### src/rtl/tick_period_meter_if.sv
// Result bus of tick_period_meter: one held half-period measurement with
// its status flags, plus the consumer's ready.
interface tick_period_meter_if #(
   parameter int CW = 25
);
   logic          meas_valid;
   logic          meas_ready;
   logic [CW-1:0] half_period;
   logic          in_range;
   logic          timeout;
   logic          locked;
   logic          overrun;

   modport master (
      output meas_valid, half_period, in_range, timeout, locked, overrun,
      input  meas_ready
   );

   modport slave (
      input  meas_valid, half_period, in_range, timeout, locked, overrun,
      output meas_ready
   );
endinterface

### src/rtl/tick_period_meter.sv
// tick_period_meter: measures the half-period of a slow asynchronous tick in
// clk_in cycles. Both tick transitions count as edges. Each measurement is
// offered on a valid/ready register together with range, lock, timeout and
// overrun status.
module tick_period_meter #(
   parameter int CW        = 25,
   parameter int EXPECTED  = 25_000_000,
   parameter int TOLERANCE = 250_000,
   parameter int MAX_COUNT = 33_554_431,
   parameter int LOCK_N    = 4
) (
   input  logic                clk_in,
   input  logic                rst,
   input  logic                enable,
   input  logic                tick_in,
   tick_period_meter_if.master res
);

   localparam int            LW     = $clog2(LOCK_N + 1);
   localparam logic [CW:0]   EXP_X  = (CW+1)'(EXPECTED);
   localparam logic [CW:0]   TOL_X  = (CW+1)'(TOLERANCE);
   localparam logic [CW-1:0] MAX_C  = CW'(MAX_COUNT);
   localparam logic [LW-1:0] LOCK_C = LW'(LOCK_N);

   typedef enum logic [1:0] {
      IDLE = 2'd0,
      ARM  = 2'd1,
      MEAS = 2'd2
   } state_t;

   state_t        state_q, state_d;
   logic          s1_q, s2_q, s3_q, edge_q;
   logic [CW-1:0] count_q, count_d;
   logic [LW-1:0] lock_q, lock_d;
   logic          tmo_q, tmo_d;
   logic          valid_q, valid_d;
   logic [CW-1:0] hp_q, hp_d;
   logic          inr_q, inr_d;
   logic          ovr_q, ovr_d;
   logic          capture;
   logic          cap_inr;

   // |n - EXPECTED| <= TOLERANCE, evaluated one bit wider so nothing wraps.
   function automatic logic in_window(input logic [CW-1:0] n);
      logic [CW:0] n_x;
      logic [CW:0] diff;
      n_x  = {1'b0, n};
      diff = (n_x >= EXP_X) ? (n_x - EXP_X) : (EXP_X - n_x);
      return (diff <= TOL_X);
   endfunction

   // Two-flop synchronizer, history flop and registered edge pulse (either polarity).
   always_ff @(posedge clk_in) begin
      if (rst) begin
         s1_q   <= 1'b0;
         s2_q   <= 1'b0;
         s3_q   <= 1'b0;
         edge_q <= 1'b0;
      end else begin
         s1_q   <= tick_in;
         s2_q   <= s1_q;
         s3_q   <= s2_q;
         edge_q <= s2_q ^ s3_q;
      end
   end

   // FSM state register.
   always_ff @(posedge clk_in) begin
      if (rst) begin
         state_q <= IDLE;
      end else begin
         state_q <= state_d;
      end
   end

   // Counter, lock counter, status flags and the held output result.
   always_ff @(posedge clk_in) begin
      if (rst) begin
         count_q <= '0;
         lock_q  <= '0;
         tmo_q   <= 1'b0;
         valid_q <= 1'b0;
         hp_q    <= '0;
         inr_q   <= 1'b0;
         ovr_q   <= 1'b0;
      end else begin
         count_q <= count_d;
         lock_q  <= lock_d;
         tmo_q   <= tmo_d;
         valid_q <= valid_d;
         hp_q    <= hp_d;
         inr_q   <= inr_d;
         ovr_q   <= ovr_d;
      end
   end

   // Next-state logic: measurement FSM, lock tracking and output handshake.
   always_comb begin
      state_d = state_q;
      count_d = count_q;
      lock_d  = lock_q;
      tmo_d   = tmo_q;
      valid_d = valid_q;
      hp_d    = hp_q;
      inr_d   = inr_q;
      ovr_d   = ovr_q;
      capture = 1'b0;
      cap_inr = in_window(count_q);

      case (state_q)
         IDLE: begin
            count_d = '0;
            if (enable) begin
               state_d = ARM;
            end
         end
         ARM: begin
            if (!enable) begin
               state_d = IDLE;
               count_d = '0;
               lock_d  = '0;
            end else if (edge_q) begin
               // First edge only starts the count; no result comes from it.
               state_d = MEAS;
               count_d = CW'(1);
               tmo_d   = 1'b0;
            end
         end
         MEAS: begin
            if (!enable) begin
               state_d = IDLE;
               count_d = '0;
               lock_d  = '0;
            end else if (edge_q) begin
               capture = 1'b1;
               count_d = CW'(1);
               tmo_d   = 1'b0;
            end else if (count_q == MAX_C) begin
               state_d = ARM;
               count_d = '0;
               lock_d  = '0;
               tmo_d   = 1'b1;
            end else begin
               count_d = count_q + 1'b1;
            end
         end
         default: begin
            state_d = IDLE;
            count_d = '0;
         end
      endcase

      if (capture) begin
         // Lock tracks every capture, including ones dropped by overrun.
         if (cap_inr) begin
            lock_d = (lock_q == LOCK_C) ? lock_q : lock_q + 1'b1;
         end else begin
            lock_d = '0;
         end
         if (!valid_q || res.meas_ready) begin
            valid_d = 1'b1;
            hp_d    = count_q;
            inr_d   = cap_inr;
         end else begin
            ovr_d   = 1'b1;
         end
      end else if (valid_q && res.meas_ready) begin
         valid_d = 1'b0;
      end
   end

   assign res.meas_valid  = valid_q;
   assign res.half_period = hp_q;
   assign res.in_range    = inr_q;
   assign res.timeout     = tmo_q;
   assign res.locked      = (lock_q == LOCK_C);
   assign res.overrun     = ovr_q;

endmodule

### src/flat_wrapper.sv
// flat-port wrapper written by rule: the top's interface ports become plain ports
module tick_period_meter_flat 
#(
   parameter int CW        = 25,
   parameter int EXPECTED  = 25_000_000,
   parameter int TOLERANCE = 250_000,
   parameter int MAX_COUNT = 33_554_431,
   parameter int LOCK_N    = 4
)
  (clk_in, rst, enable, tick_in, res_meas_valid, res_half_period, res_in_range, res_timeout, res_locked, res_overrun, res_meas_ready);
  tick_period_meter_if #(.CW(CW)) res_i ();
  input  logic clk_in;
  input  logic rst;
  input  logic enable;
  input  logic tick_in;
  output wire logic [$bits(res_i.meas_valid)-1:0] res_meas_valid;
  output wire logic [$bits(res_i.half_period)-1:0] res_half_period;
  output wire logic [$bits(res_i.in_range)-1:0] res_in_range;
  output wire logic [$bits(res_i.timeout)-1:0] res_timeout;
  output wire logic [$bits(res_i.locked)-1:0] res_locked;
  output wire logic [$bits(res_i.overrun)-1:0] res_overrun;
  input wire logic [$bits(res_i.meas_ready)-1:0] res_meas_ready;
  assign res_meas_valid = res_i.meas_valid;
  assign res_half_period = res_i.half_period;
  assign res_in_range = res_i.in_range;
  assign res_timeout = res_i.timeout;
  assign res_locked = res_i.locked;
  assign res_overrun = res_i.overrun;
  assign res_i.meas_ready = res_meas_ready;
  tick_period_meter #(.CW(CW), .EXPECTED(EXPECTED), .TOLERANCE(TOLERANCE), .MAX_COUNT(MAX_COUNT), .LOCK_N(LOCK_N)) u_core (.clk_in(clk_in), .rst(rst), .enable(enable), .tick_in(tick_in), .res(res_i));
endmodule
### config.mk
export PLATFORM = asap7
export DESIGN_NAME = tick_period_meter_flat
export DESIGN_NICKNAME = d
export VERILOG_FILES = /design/src/rtl/tick_period_meter_if.sv /design/src/rtl/tick_period_meter.sv /design/src/flat_wrapper.sv
export SDC_FILE = /design/constraint.sdc
export NUM_CORES = 1
export LEC_CHECK = 0
export BUFFER_PORTS_ARGS = -buffer_cell BUFx4_ASAP7_75t_R
export CAP_MARGIN = 10
export CORE_MARGIN = 1
export CORE_UTILIZATION = 45
export CORNER = BC
export CTS_CLUSTER_DIAMETER = 25
export CTS_CLUSTER_SIZE = 16
export DETAILED_ROUTE_END_ITERATION = 7
export SYNTH_ARGS = -nofsm -noshare
export SYNTH_HDL_FRONTEND = slang
export SYNTH_SLANG_ARGS = --single-unit
### constraint.sdc
# times in ps, capacitances in fF
create_clock -name clk_in -period 390 [get_ports clk_in]
set_input_delay 0 -clock clk_in [delete_from_list [all_inputs] [get_ports clk_in]]
set_output_delay 0 -clock clk_in [all_outputs]
set_load 5 [all_outputs]
==> results of run 1 <==
==> registers in the layout (all words and copies together), names as in the netlist <==
signal and count:
u_core.s2_q 1, u_core.res.meas_valid 1, u_core.s1_q 1, u_core.res.overrun 1, u_core.count_q 25, u_core.state_q 2
u_core.res.timeout 1, u_core.edge_q 1, u_core.res.in_range 1, u_core.lock_q 3, u_core.res.half_period 25, u_core.s3_q 1
==> power by group through the flow <==
stage               combinational (W)  clock [W]  sequential [W]
CTS                         0.0000171   0.000239        0.000245
global route                0.0000180   0.000247        0.000244
finish                      0.0000172   0.000237        0.000245
detailed placement          0.0000147          0        0.000254
global placement            0.0000147          0        0.000254
floorplan                   0.0000131          0        0.000254
==> per-stage QoR <==
step	util	hold WS (ps)	power, W
3_5_place_dp	0.487	20.0	0.000268
3_3_place_gp	0.487	19.8	0.000268
2_1_floorplan	-	2.15	0.000267
4_1_cts	0.510	2.86	0.000501
5_1_grt	0.510	2.64	0.000510
6_report	0.510	4.54	0.000499
==> final timing paths <==
| path | start | endpoint | depth (start not counted) |
|---|---|---|---|
| setup / recovery | u_core.count_q[18] | u_core.lock_q[1] | 10 |
| hold / removal | tick_in | u_core.s1_q | 5 |
| setup reg to reg | u_core.count_q[18] | u_core.lock_q[1] | 10 |
| hold reg to reg | u_core.s1_q | u_core.s2_q | 1 |
==> cell type report <==
| class | count | area [um^2] |
|---|---|---|
| Multi-Input combinational cell | 338 | 35.2 |
| Fill cell | 729 | 63.3 |
| Clock inverter | 2 | 0.190 |
| Clock buffer | 14 | 2.01 |
| Inverter | 62 | 2.71 |
| Timing Repair Buffer | 53 | 4.97 |
| Sequential cell | 63 | 18.4 |
| Tap cell | 84 | 2.45 |
==> cell families (layout without fill, tap and decap cells) <==
logic type	count (synthesis)	count (layout)	synth area share
and+or+nand+nor	192	192	0.302
DFF	63	63	0.312
AOI/OAI and AO/OA	135	135	0.267
buffers and inverters	97	131	0.0895
xor gates and xnor gates	11	11	0.0300
==> routing by layer <==
| layer | up-vias | track usage |
|---|---|---|
| M3 | 203 | 0.182 |
| M4 | 37 | 0.0249 |
| M2 | 2465 | 0.189 |
| M5 | 0 | 0.0288 |
| M7 | - | 0 |
| M1 | 1787 | - |
| M6 | 0 | 0 |
==> tightest hold or removal path, cell delays in order <==
cell and delay [ps]:
BUFx2 10, BUFx4 17, BUFx2 12, AND2x2 13, BUFx2 12
==> cell usage after synthesis (all sizes together) (3+ instances only) <==
master,number
OA211,34
AO21,31
AOI21,18
NOR2,21
INV,62
XOR2,3
AND5,4
OR2,28
OR4,11
OR3,34
OA21,22
OR5,7
AND2,16
AND3,23
BUF,35
NAND2,36
XNOR2,8
AND4,9
OAI21,9
DFFHQN,63
AOI211,6
==> what timing repair did <==
item / 4_1_cts / 5_1_grt
hold endpoints to repair: 20 / 0
setup buffers: 0 / 0
hold buffers: 11 / 0
==> impl.org, run 1 <==
** Place
- Total half-perimeter wirelength after legalization and detailed placement :: 907 um
- At the end of routability-driven placement, the weighted congestion stood at 0.544.
- Placed cells :: 589
- OpenSTA, run right after detailed placement, puts the worst setup slack at 50.6 ps.
- The count of buffers added on input and output ports is 34.
- Summing all placed instances gives a cell area of 62.9 um^2.

** Die
- Number of primary I/O pins :: 35
- In this run the core area contains 42 standard-cell rows.
- The initial utilization of the core area, before any placement, comes to 0.455.
- The die covers 180 um^2.
- Chip height :: 13.4 um
- Floorplan die width :: 13.4 um
- Core area :: 129 um^2

** Critical path
- Worst stage delay on the critical path :: 51 ps
- Worst path buffer plus inverter count :: 1
- Required time reported for the critical path endpoint :: 424 ps
- Startpoint kind of the worst setup timing path :: flop
- Top Family by Delay on Critical Path :: compound AO/OA/AOI/OAI gates
- Along the worst path, the maximum fanout reaches 16.
- Worst setup path class :: reg2reg
- The worst setup path is captured at a flop.
- The critical path goes through BUFx3 > OR3x1 > OA22x2 > OA31x2 > OA211x2 > NOR2x1 > XNOR2x2 > OR5x1 > AO221x1 > AOI21x1.
- Data arrives at the worst endpoint at 374 ps.
- In this run the register-to-register setup slack is 51 ps.
- Among all stages on the critical path, the largest delay is contributed by DFFHQNx1.

** Clock tree
- TritonCTS built the clock tree.
- In this run the number of H-tree levels came out at 3.
- The cell sitting at the root of the clock tree is a BUFx4.
- Register clock-pin slew on the reported worst setup and hold paths :: 18 ps
- Number of buffers created by CTS :: 9
- The clock net in this run drives a total of 63 sinks.
- Clock latency on the worst-skew pair, taken at its later pin, is 48 ps.
- Post-cts sizing count :: 0
- The longest clock path from root to sink contains 2 buffers.

** Timing
- Final WS setup :: 50.8 ps
- Final number of setup-violating endpoints :: 0
- Worst slew margin relative to its limit :: 0.444
- Unrepaired setup endpoints after global routing :: no
- Transition time at the pin with the least slew margin :: 178 ps
- Fmax :: 2.95 GHz
- Summed over all failing endpoints, the final setup total negative slack is 0 ps.
- Clock period minus final worst setup slack :: 339 ps
- The number of failing hold endpoints at the final stage came to 0.
- Pins Over Slew Limit :: 0
- In the finished design, the share of the clock period the worst path needs comes to 0.870.
- Clock Skews :: 3.46 ps

** Yosys
- For this run, asynchronously set or reset flops after synthesis account for 0.
- Fraction of post-synthesis cell area in the top cell type by area :: 0.312
- In this run the mean area of a mapped cell was 0.118 um^2.
- The number of nets in the synthesized netlist is 503.
- Primary FF master, synth :: DFFHQNx1
- Synthesis handed over a netlist of 498 instances.
- For this run, the register share of the synthesized area comes to 0.312.
- Flop and latch count out of synthesis :: 63
- Ranking of synthesized cells by area :: DFFHQNx1, OA211x2, NAND2x1
- The synthesized netlist contains 37 unique library cells.
- After synthesis the cells add up to 58.8 um^2.
- Count of yosys warnings during synthesis :: 1
- Area leader, netlist :: DFFHQNx1

** Pwr
- The internal portion of the total power is 0.000387 W.
- Comb power frac :: 0.034
- Flop pwr share :: 0.490
- Worst-case vdd ir drop :: 2.62 mV
- Of the total power, the clock network draws 0.475.
- For this design the total switching power over the nets is 0.000112 W.
- Fraction of power spent switching nets :: 0.224
- Power spread over the standard cell area amounts to 7570 nW/um^2.
- The analysis attributes to cell leakage a power of 46.4 nW.

** Detailed routing
- Dividing the detail-routed wire length by the instance count gives 2.03 um.
- Count of unresolved DRC violations after routing :: 0
- The routed design has 1250 um of wire.
- Summed over all nets, wire length on M4 after detailed routing comes to 78 um.
- DRC violation total after the first TritonRoute iteration :: 96
- The detailed router placed 4492 vias in this run.
- Average via count per standard cell :: 7.29
- After detailed routing, the wire length on M2 is 507 um.
- Pre-Repair DR Iteration Count :: 3
- After detailed routing, no signal wire sits above M5.
- In this run the remaining antenna-violating nets after routing total 0.
- M3 wirelength from detailed routing :: 631 um

** Worst hold path
- Worst min path class :: in2reg

** Flow run
- The tool flagged a number of max-cap violations equal to 0.

** Global route
- Entering global routing, the biggest net connects 42 pins.
- For this run, the total global-route usage over all layers was measured as 0.0875.
- Total overflow reported by the global router :: 0
- Via count of the first global-routing pass :: 4107
- The first global-routing pass estimated 2020 um of wire.

** Final layout
- After the last flow step, the layout net total stands at 532.
- Layout Area Growth over Synthesis :: 12.0%
- Excluding fillers, the count of instances in the completed layout stands at 616.
- The number of antenna diodes in the final layout is 0.
- Final instance area :: 65.9 um^2
- The top cell types in the final layout, fill and taps aside, are DFFHQNx1, INVx1, BUFx4.
- Leaving out fill and tap cells, the most frequent cell in the layout is DFFHQNx1.
- In the final layout, the share of cells above drive strength 1 is 0.357.

** Outcome
- The flow ran to the end, and the final reports show no timing, DRC or antenna violations.
No activity file was read; power rests on OpenSTA's default activity.
==> inputs of run 2 (changes only) <==
--- a/config.mk
+++ b/config.mk
@@ -5,7 +5,6 @@
 export SDC_FILE = /design/constraint.sdc
 export NUM_CORES = 1
 export LEC_CHECK = 0
-export BUFFER_PORTS_ARGS = -buffer_cell BUFx4_ASAP7_75t_R
 export CAP_MARGIN = 10
 export CORE_MARGIN = 1
 export CORE_UTILIZATION = 45
@@ -13,6 +12,7 @@
 export CTS_CLUSTER_DIAMETER = 25
 export CTS_CLUSTER_SIZE = 16
 export DETAILED_ROUTE_END_ITERATION = 7
+export DONT_BUFFER_PORTS = 1
 export SYNTH_ARGS = -nofsm -noshare
 export SYNTH_HDL_FRONTEND = slang
 export SYNTH_SLANG_ARGS = --single-unit
==> impl.org, run 2 (synthesis results as in run 1) <==
** Pwr
- The power per standard cell area was 7580 nW/um^2 (+0.14%).
- The maximum ir drop on the vdd rail came to 3.50 mV (+34%).
- The static leakage is 42.8 nW (-7.6%).

** Clock tree
- Register clock-pin slew on the reported worst setup and hold paths :: 16 ps (-2 ps)
- Clock Sinks :: 63 (unchanged)
- Worst-skew pair later-pin latency :: 46 ps (about the same)
- The H-tree depth was 3 (unchanged).
- Post-cts sizing count :: 0 (unchanged)
- CTS tree :: built
- The total CTS buffers came to 9 (unchanged).
- The maximum count of clock buffers along a single path was 2 (unchanged).
- The tree is rooted in a BUFx4.

** Detailed routing
- The total DRC errors in the routed layout came to 0 (unchanged).
- The wire length per cell after detailed routing was 2.08 um (+2.2%).
- The post-detailed-route count of antenna-violating nets came to 0 (unchanged).
- The initial DRC count is 111 (+16%).
- The via count was 4402 (-2.0%).
- Pre-Repair DR Iteration Count :: 4 (+1)
- Post-detailed-routing wire length :: 1220 um (-2.2%)
- The post-detailed-route via-to-cell ratio is 7.47 (+2.5%).

** Critical path
- Data arrival time of the worst path :: 373 ps (about the same)
- R2R depth :: 9 (-1)
- The largest fanout on the critical path came to 16 (unchanged).
- Crit end category :: flop
- The worst setup path is launched from a flop.
- Worst setup path class :: reg2reg
- Required time reported for the critical path endpoint :: 424 ps (about the same)

** Die
- Floorplan die width :: 13.4 um (unchanged)
- The core area was 129 um^2 (unchanged).
- The top-level port count is 35 (unchanged).
- The count of standard-cell rows was 42 (unchanged).
- The total die area came to 180 um^2 (unchanged).
- Initial core utilization :: 0.455 (unchanged)
- The die span in y came to 13.4 um (unchanged).

** Final layout
- Util after Layout :: 0.485 (-0.0246)
- The share of post-route cells with drive strength above 1 is 0.323 (-0.0344).
- The top cell types in the final layout, fill and taps aside, are DFFHQNx1, INVx1, NAND2x1.
- From synthesis to final layout, the design area changed by 6.62%.
- Leading cell type in the layout, fill and taps excluded :: DFFHQNx1
- Antenna diode count :: 0 (unchanged)
- The number of nets in the layout was 505 (-5.1%).

** Timing
- Fmax :: 2.94 GHz (-0.10%)
- Sum of negative setup slack :: 0 ps (unchanged)
- The worst relative slew slack came to 0.427 (-0.0175).
- Clock Skews :: 2.89 ps (-0.562 ps)
- The final-report setup violation count was 0 (unchanged).
- Unrepaired setup endpoints after global routing :: no
- Clock period minus final worst setup slack :: 340 ps (+0.348 ps)
- Final Hold Fails :: 0 (unchanged)
- Final WS setup :: 50.4 ps (-0.348 ps)
- Transition time at the pin with the least slew margin :: 183 ps (+5.59 ps)
- Post-route clock period utilization :: 0.871 (+0.000893)
- The max-slew violation total from the final report was 0 (unchanged).

** Global route
- First-pass GRT wire length :: 1960 um (-2.8%)
- Via count of the first global-routing pass :: 3998 (-2.7%)
- All-Layer GR Usage :: 0.0851 (-0.00240)
- Total overflow reported by the global router :: 0 (unchanged)
- Largest net degree at the start of global routing :: 42 (unchanged)

** Worst hold path
- The tightest min-delay check is of the in2reg type.
- The depth of the worst hold-timing path is 6 (+1).

** Place
- The worst setup slack after placement is 50.8 ps (+0.153 ps).
- Buffers on Ports :: 0 (-100%)
- The half-perimeter wire length after detailed placement is 873 um (-3.7%).
- Final GP Congestion :: 0.561 (+3.2%)

** Flow run
- Reported max-cap violation count :: 0 (unchanged)

** Outcome
- The flow ran to the end, and the final reports show no timing, DRC or antenna violations.
-- run 2: critical path, cell delays in order (launching register included) --
cell	delay, ps
DFFHQNx1	63
INVx1	30
OR5x1	41
OA31x2	37
OA211x2	40
NOR2x1	9
XNOR2x2	25
OR5x1	41
AO221x1	28
AOI21x1	9
-- run 2: layout make-up --
type,count,area (um^2)
clock inverter,1,0.0729
multi-input combinational,338,35.2
sequential,63,18.4
tap,84,2.45
timing repair buffer,26,2.00
clock buffer,15,1.92
inverter,62,2.71
fill,676,66.5
-- run 2: repair_timing --
item	4_1_cts	5_1_grt
hold buffers	19	0
setup endpoints to repair	0	0
hold endpoints to repair	22	0
setup buffers	0	0
-- run 2: layer usage --
layer	track usage	routed length [um]	vias up
M1	-	-	1733
M2	0.185	487	2388
M3	0.177	612	241
M4	0.0275	90	40
M5	0.0244	33	0
M6	0	0	0
M7	0	0	-
-- run 2: path summary, 6_finish.rpt --
check,from,to,slack [ps]
hold / removal,rst,u_core.count_q[8],7
setup reg to reg,u_core.count_q[17],u_core.lock_q[1],50
hold reg to reg,u_core.s2_q,u_core.s3_q,39
setup / recovery,u_core.count_q[17],u_core.lock_q[1],50
-- run 2: through the flow --
step	instance area (um^2)	instances	hold slack [ps]	total power [W]
after floorplan	58.8	498	2.15	0.000267
after global placement	59.3	554	-2.72	0.000265
after detailed placement	59.3	554	-3.07	0.000265
after CTS	62.7	589	4.98	0.000478
after global routing	62.7	589	5.77	0.000485
final	62.7	589	6.64	0.000475
-- run 2: power by group --
| part | switching, W | internal [W] |
|---|---|---|
| sequential | 0.00000113 | 0.000244 |
| clock | 0.0000904 | 0.000123 |
| combinational | 0.00000986 | 0.00000694 |
| total | 0.000101 | 0.000374 |
==> inputs of run 3 (changes only) <==
==> constraint.sdc (replaced) <==
# times in ps, capacitances in fF
create_clock -name clk_in -period 410 [get_ports clk_in]
set_input_delay 0 -clock clk_in [delete_from_list [all_inputs] [get_ports clk_in]]
set_output_delay 0 -clock clk_in [all_outputs]
set_load 5 [all_outputs]
==> impl.org, run 3 (synthesis results as in run 1) <==
** Outcome
- Run status :: complete, no violations

** Die
- The top-level port count came to 35 (unchanged).
- Core area :: 129 um^2 (unchanged)
- Die area :: 180 um^2 (unchanged)
- Initial core utilization :: 0.455 (unchanged)
- The die span in y came to 13.4 um (unchanged).
- The chip width was 13.4 um (unchanged).
- The count of standard-cell rows is 42 (unchanged).

** Global route
- Largest net degree at the start of global routing :: 42 (unchanged)
- The via count of the first global-routing pass came to 4067 (+1.7%).
- The global-route wire length before repair came to 1950 um (-0.82%).
- All-Layer GR Usage :: 0.0844 (-0.000735)
- Total overflow reported by the global router :: 0 (unchanged)

** Place
- The half-perimeter wire length after detailed placement was 853 um (-2.3%).
- Placed cells :: 549 (-0.90%)
- The final weighted congestion of routability-driven global placement came to 0.550 (-2.0%).
- The number of input and output port buffers inserted is 0 (unchanged).

** Critical path
- The critical path goes through OR3x1 > OR5x1 > OA31x2 > OA211x2 > NOR2x1 > XNOR2x2 > OR5x1 > AO221x1 > AOI21x1.
- The most critical setup path has its endpoint at u_core.lock_q[1].
- The critical path is of the reg2reg type.
- STA classifies the critical path endpoint as a flop.
- The largest fanout on the critical path came to 16 (unchanged).
- The endpoint identified for the worst register-to-register timing path is u_core.lock_q[1].
- Startpoint kind of the worst setup timing path :: flop
- Critical Path Stages :: 9 (unchanged)
- Counting stages on the worst path, the most repeated cell is OR5x1.
- The register-to-register path setup slack is 67 ps (+17 ps).
- Startpoint of the most critical register-to-register path :: u_core.count_q[18]
- The count of buffering cells on the critical path with inverters included is 0 (-1).
- R2R depth :: 9 (unchanged)
- Beginning of the critical path :: u_core.count_q[18]
- Worst stage delay on the critical path :: 65 ps (+2 ps)
- Data arrival time of the worst path :: 378 ps (+5 ps)
- The slowest stage of the critical path is the DFFHQNx1 cell.
- Top Family by Delay on Critical Path :: simple AND/OR/NAND/NOR gates
- The required time at the endpoint of the critical path came to 445 ps (+22 ps).

** Clock tree
- The post-CTS setup buffer count is 0 (unchanged).
- Buffer type at the clock tree root :: BUFx4
- Post-cts sizing count :: 0 (unchanged)
- CTS tree :: built
- The H-tree depth was 3 (unchanged).
- Number of buffers created by CTS :: 9 (unchanged)
- Register clock-pin slew on the reported worst setup and hold paths :: 16 ps (about the same)
- Clock Sinks :: 63 (unchanged)
- Buffer depth of the longest clock path :: 2 (unchanged)
- The clock latency on the worst-skew pair is 48 ps (about the same).

** Timing
- Final number of setup-violating endpoints :: 0 (unchanged)
- The max-slew violation total from the final report was 0 (unchanged).
- The number of failing hold endpoints at the final stage is 0 (unchanged).
- Transition time at the pin with the least slew margin :: 177 ps (-6.28 ps)
- The worst relative slew slack was 0.447 (+0.0196).
- Fmax :: 2.92 GHz (-0.89%)
- Clock period minus final worst setup slack :: 343 ps (+3.06 ps)
- Sum of negative setup slack :: 0 ps (unchanged)
- The post-route clock skew is 3.46 ps (+0.570 ps).
- Setup repair after global routing left no endpoint under its margin.
- The post-route fraction of the period consumed by the critical path was 0.836 (-0.0350).

** Final layout
- The share of post-route cells with drive strength above 1 came to 0.316 (-0.00677).
- Antenna diode count :: 0 (unchanged)
- The top cell types in the final layout, fill and taps aside, are DFFHQNx1, INVx1, NAND2x1.
- Final layout net count :: 500 (-0.99%)
- The non-filler instance count after layout is 584 (-0.85%).
- The footprint of the flip-flops and latches is 18.4 um^2 (unchanged).
- Footprint of the multi-input gates :: 35.2 um^2 (unchanged)
- Leading cell type in the layout, fill and taps excluded :: DFFHQNx1
- Final-layout fill cell count :: 646 (-4.4%)
- The area growth from synthesis to layout is 7.11%.

** Detailed routing
- DRC violation total after the first TritonRoute iteration :: 74 (-33%)
- The total DRC errors in the routed layout is 0 (unchanged).
- The post-detailed-route count of antenna-violating nets came to 0 (unchanged).
- Pre-Repair DR Iteration Count :: 3 (-1)
- The wire length per cell after detailed routing came to 2.04 um (-2.0%).
- Average via count per standard cell :: 7.22 (-3.4%)
- The via count is 4218 (-4.2%).
- The total routed wirelength is 1190 um (-2.9%).

** Pwr
- Leak :: 42.9 nW (+0.13%)
- Worst-case vdd ir drop :: 2.99 mV (-15%)
- The power per standard cell area is 8200 nW/um^2 (+8.2%).

** Flow run
- Reported max-cap violation count :: 0 (unchanged)

** Worst hold path
- The depth of the worst hold-timing path came to 6 (unchanged).
- In this run the worst hold path is classified as in2reg.
## run 3: cell types whose count changed in the layout (fill, tap and decap cells not counted), sizes merged
cell | previous run | this run
BUF | 41 | 36
## run 3: where the power goes
group	total [W]	switching, W	internal [W]
Sequential	0.000233	0.00000111	0.000232
Clock	0.000268	0.0000924	0.000176
Combinational	0.0000159	0.00000937	0.00000648
## run 3: layout make-up
cell class	instances	area share
Clock buffer	15	0.0421
Clock inverter	1	0.00116
Inverter	62	0.0430
Multi-Input combinational cell	338	0.559
Sequential cell	63	0.292
Tap cell	84	0.0389
Timing Repair Buffer	21	0.0248
## run 3: routing by layer
metal | vias up | global-route usage | share of wire | wire length, um
M5 | 0 | 0.0216 | 0.021 | 25
M4 | 30 | 0.0268 | 0.067 | 80
M1 | 1723 | - | - | -
M3 | 182 | 0.179 | 0.51 | 602
M7 | - | 0 | 0 | 0
M2 | 2283 | 0.181 | 0.40 | 481
M6 | 0 | 0 | 0 | 0
## run 3: through the flow
step | utilization | hold WS (ps) | setup slack, ps | area, um^2 | total power, W
after detailed placement | 0.456 | -3.23 | 67.9 | 58.9 | 0.000252
after global placement | 0.456 | -2.12 | 73.2 | 58.9 | 0.000252
after global routing | 0.488 | 3.53 | 57.8 | 63.0 | 0.000527
final | 0.488 | 4.50 | 67.4 | 63.0 | 0.000517
after CTS | 0.488 | 2.01 | 67.6 | 63.0 | 0.000519
after floorplan | - | 2.15 | 93.8 | 58.8 | 0.000254
## run 3: how the worst min path moves through the flow
stage                     startpoint                end  slack, ps
after floorplan              tick_in        u_core.s1_q          2
after global placement           rst        u_core.s3_q         -2
after detailed placement         rst  u_core.count_q[2]         -3
after CTS                        rst  u_core.count_q[8]          2
after global routing             rst  u_core.count_q[8]          4
final                            rst  u_core.count_q[8]          4
## run 3: timing repair
item	in CTS	in global routing
hold buffers	19	0
setup endpoints to repair	0	0
hold endpoints to repair	22	0
## run 3: worst register-to-register path, stage by stage, from the launching register on
cell and delay, ps:
DFFHQNx1 65, OR3x1 38, OR5x1 38, OA31x2 36
OA211x2 42, NOR2x1 9, XNOR2x2 25, OR5x1 41
AO221x1 28, AOI21x1 9
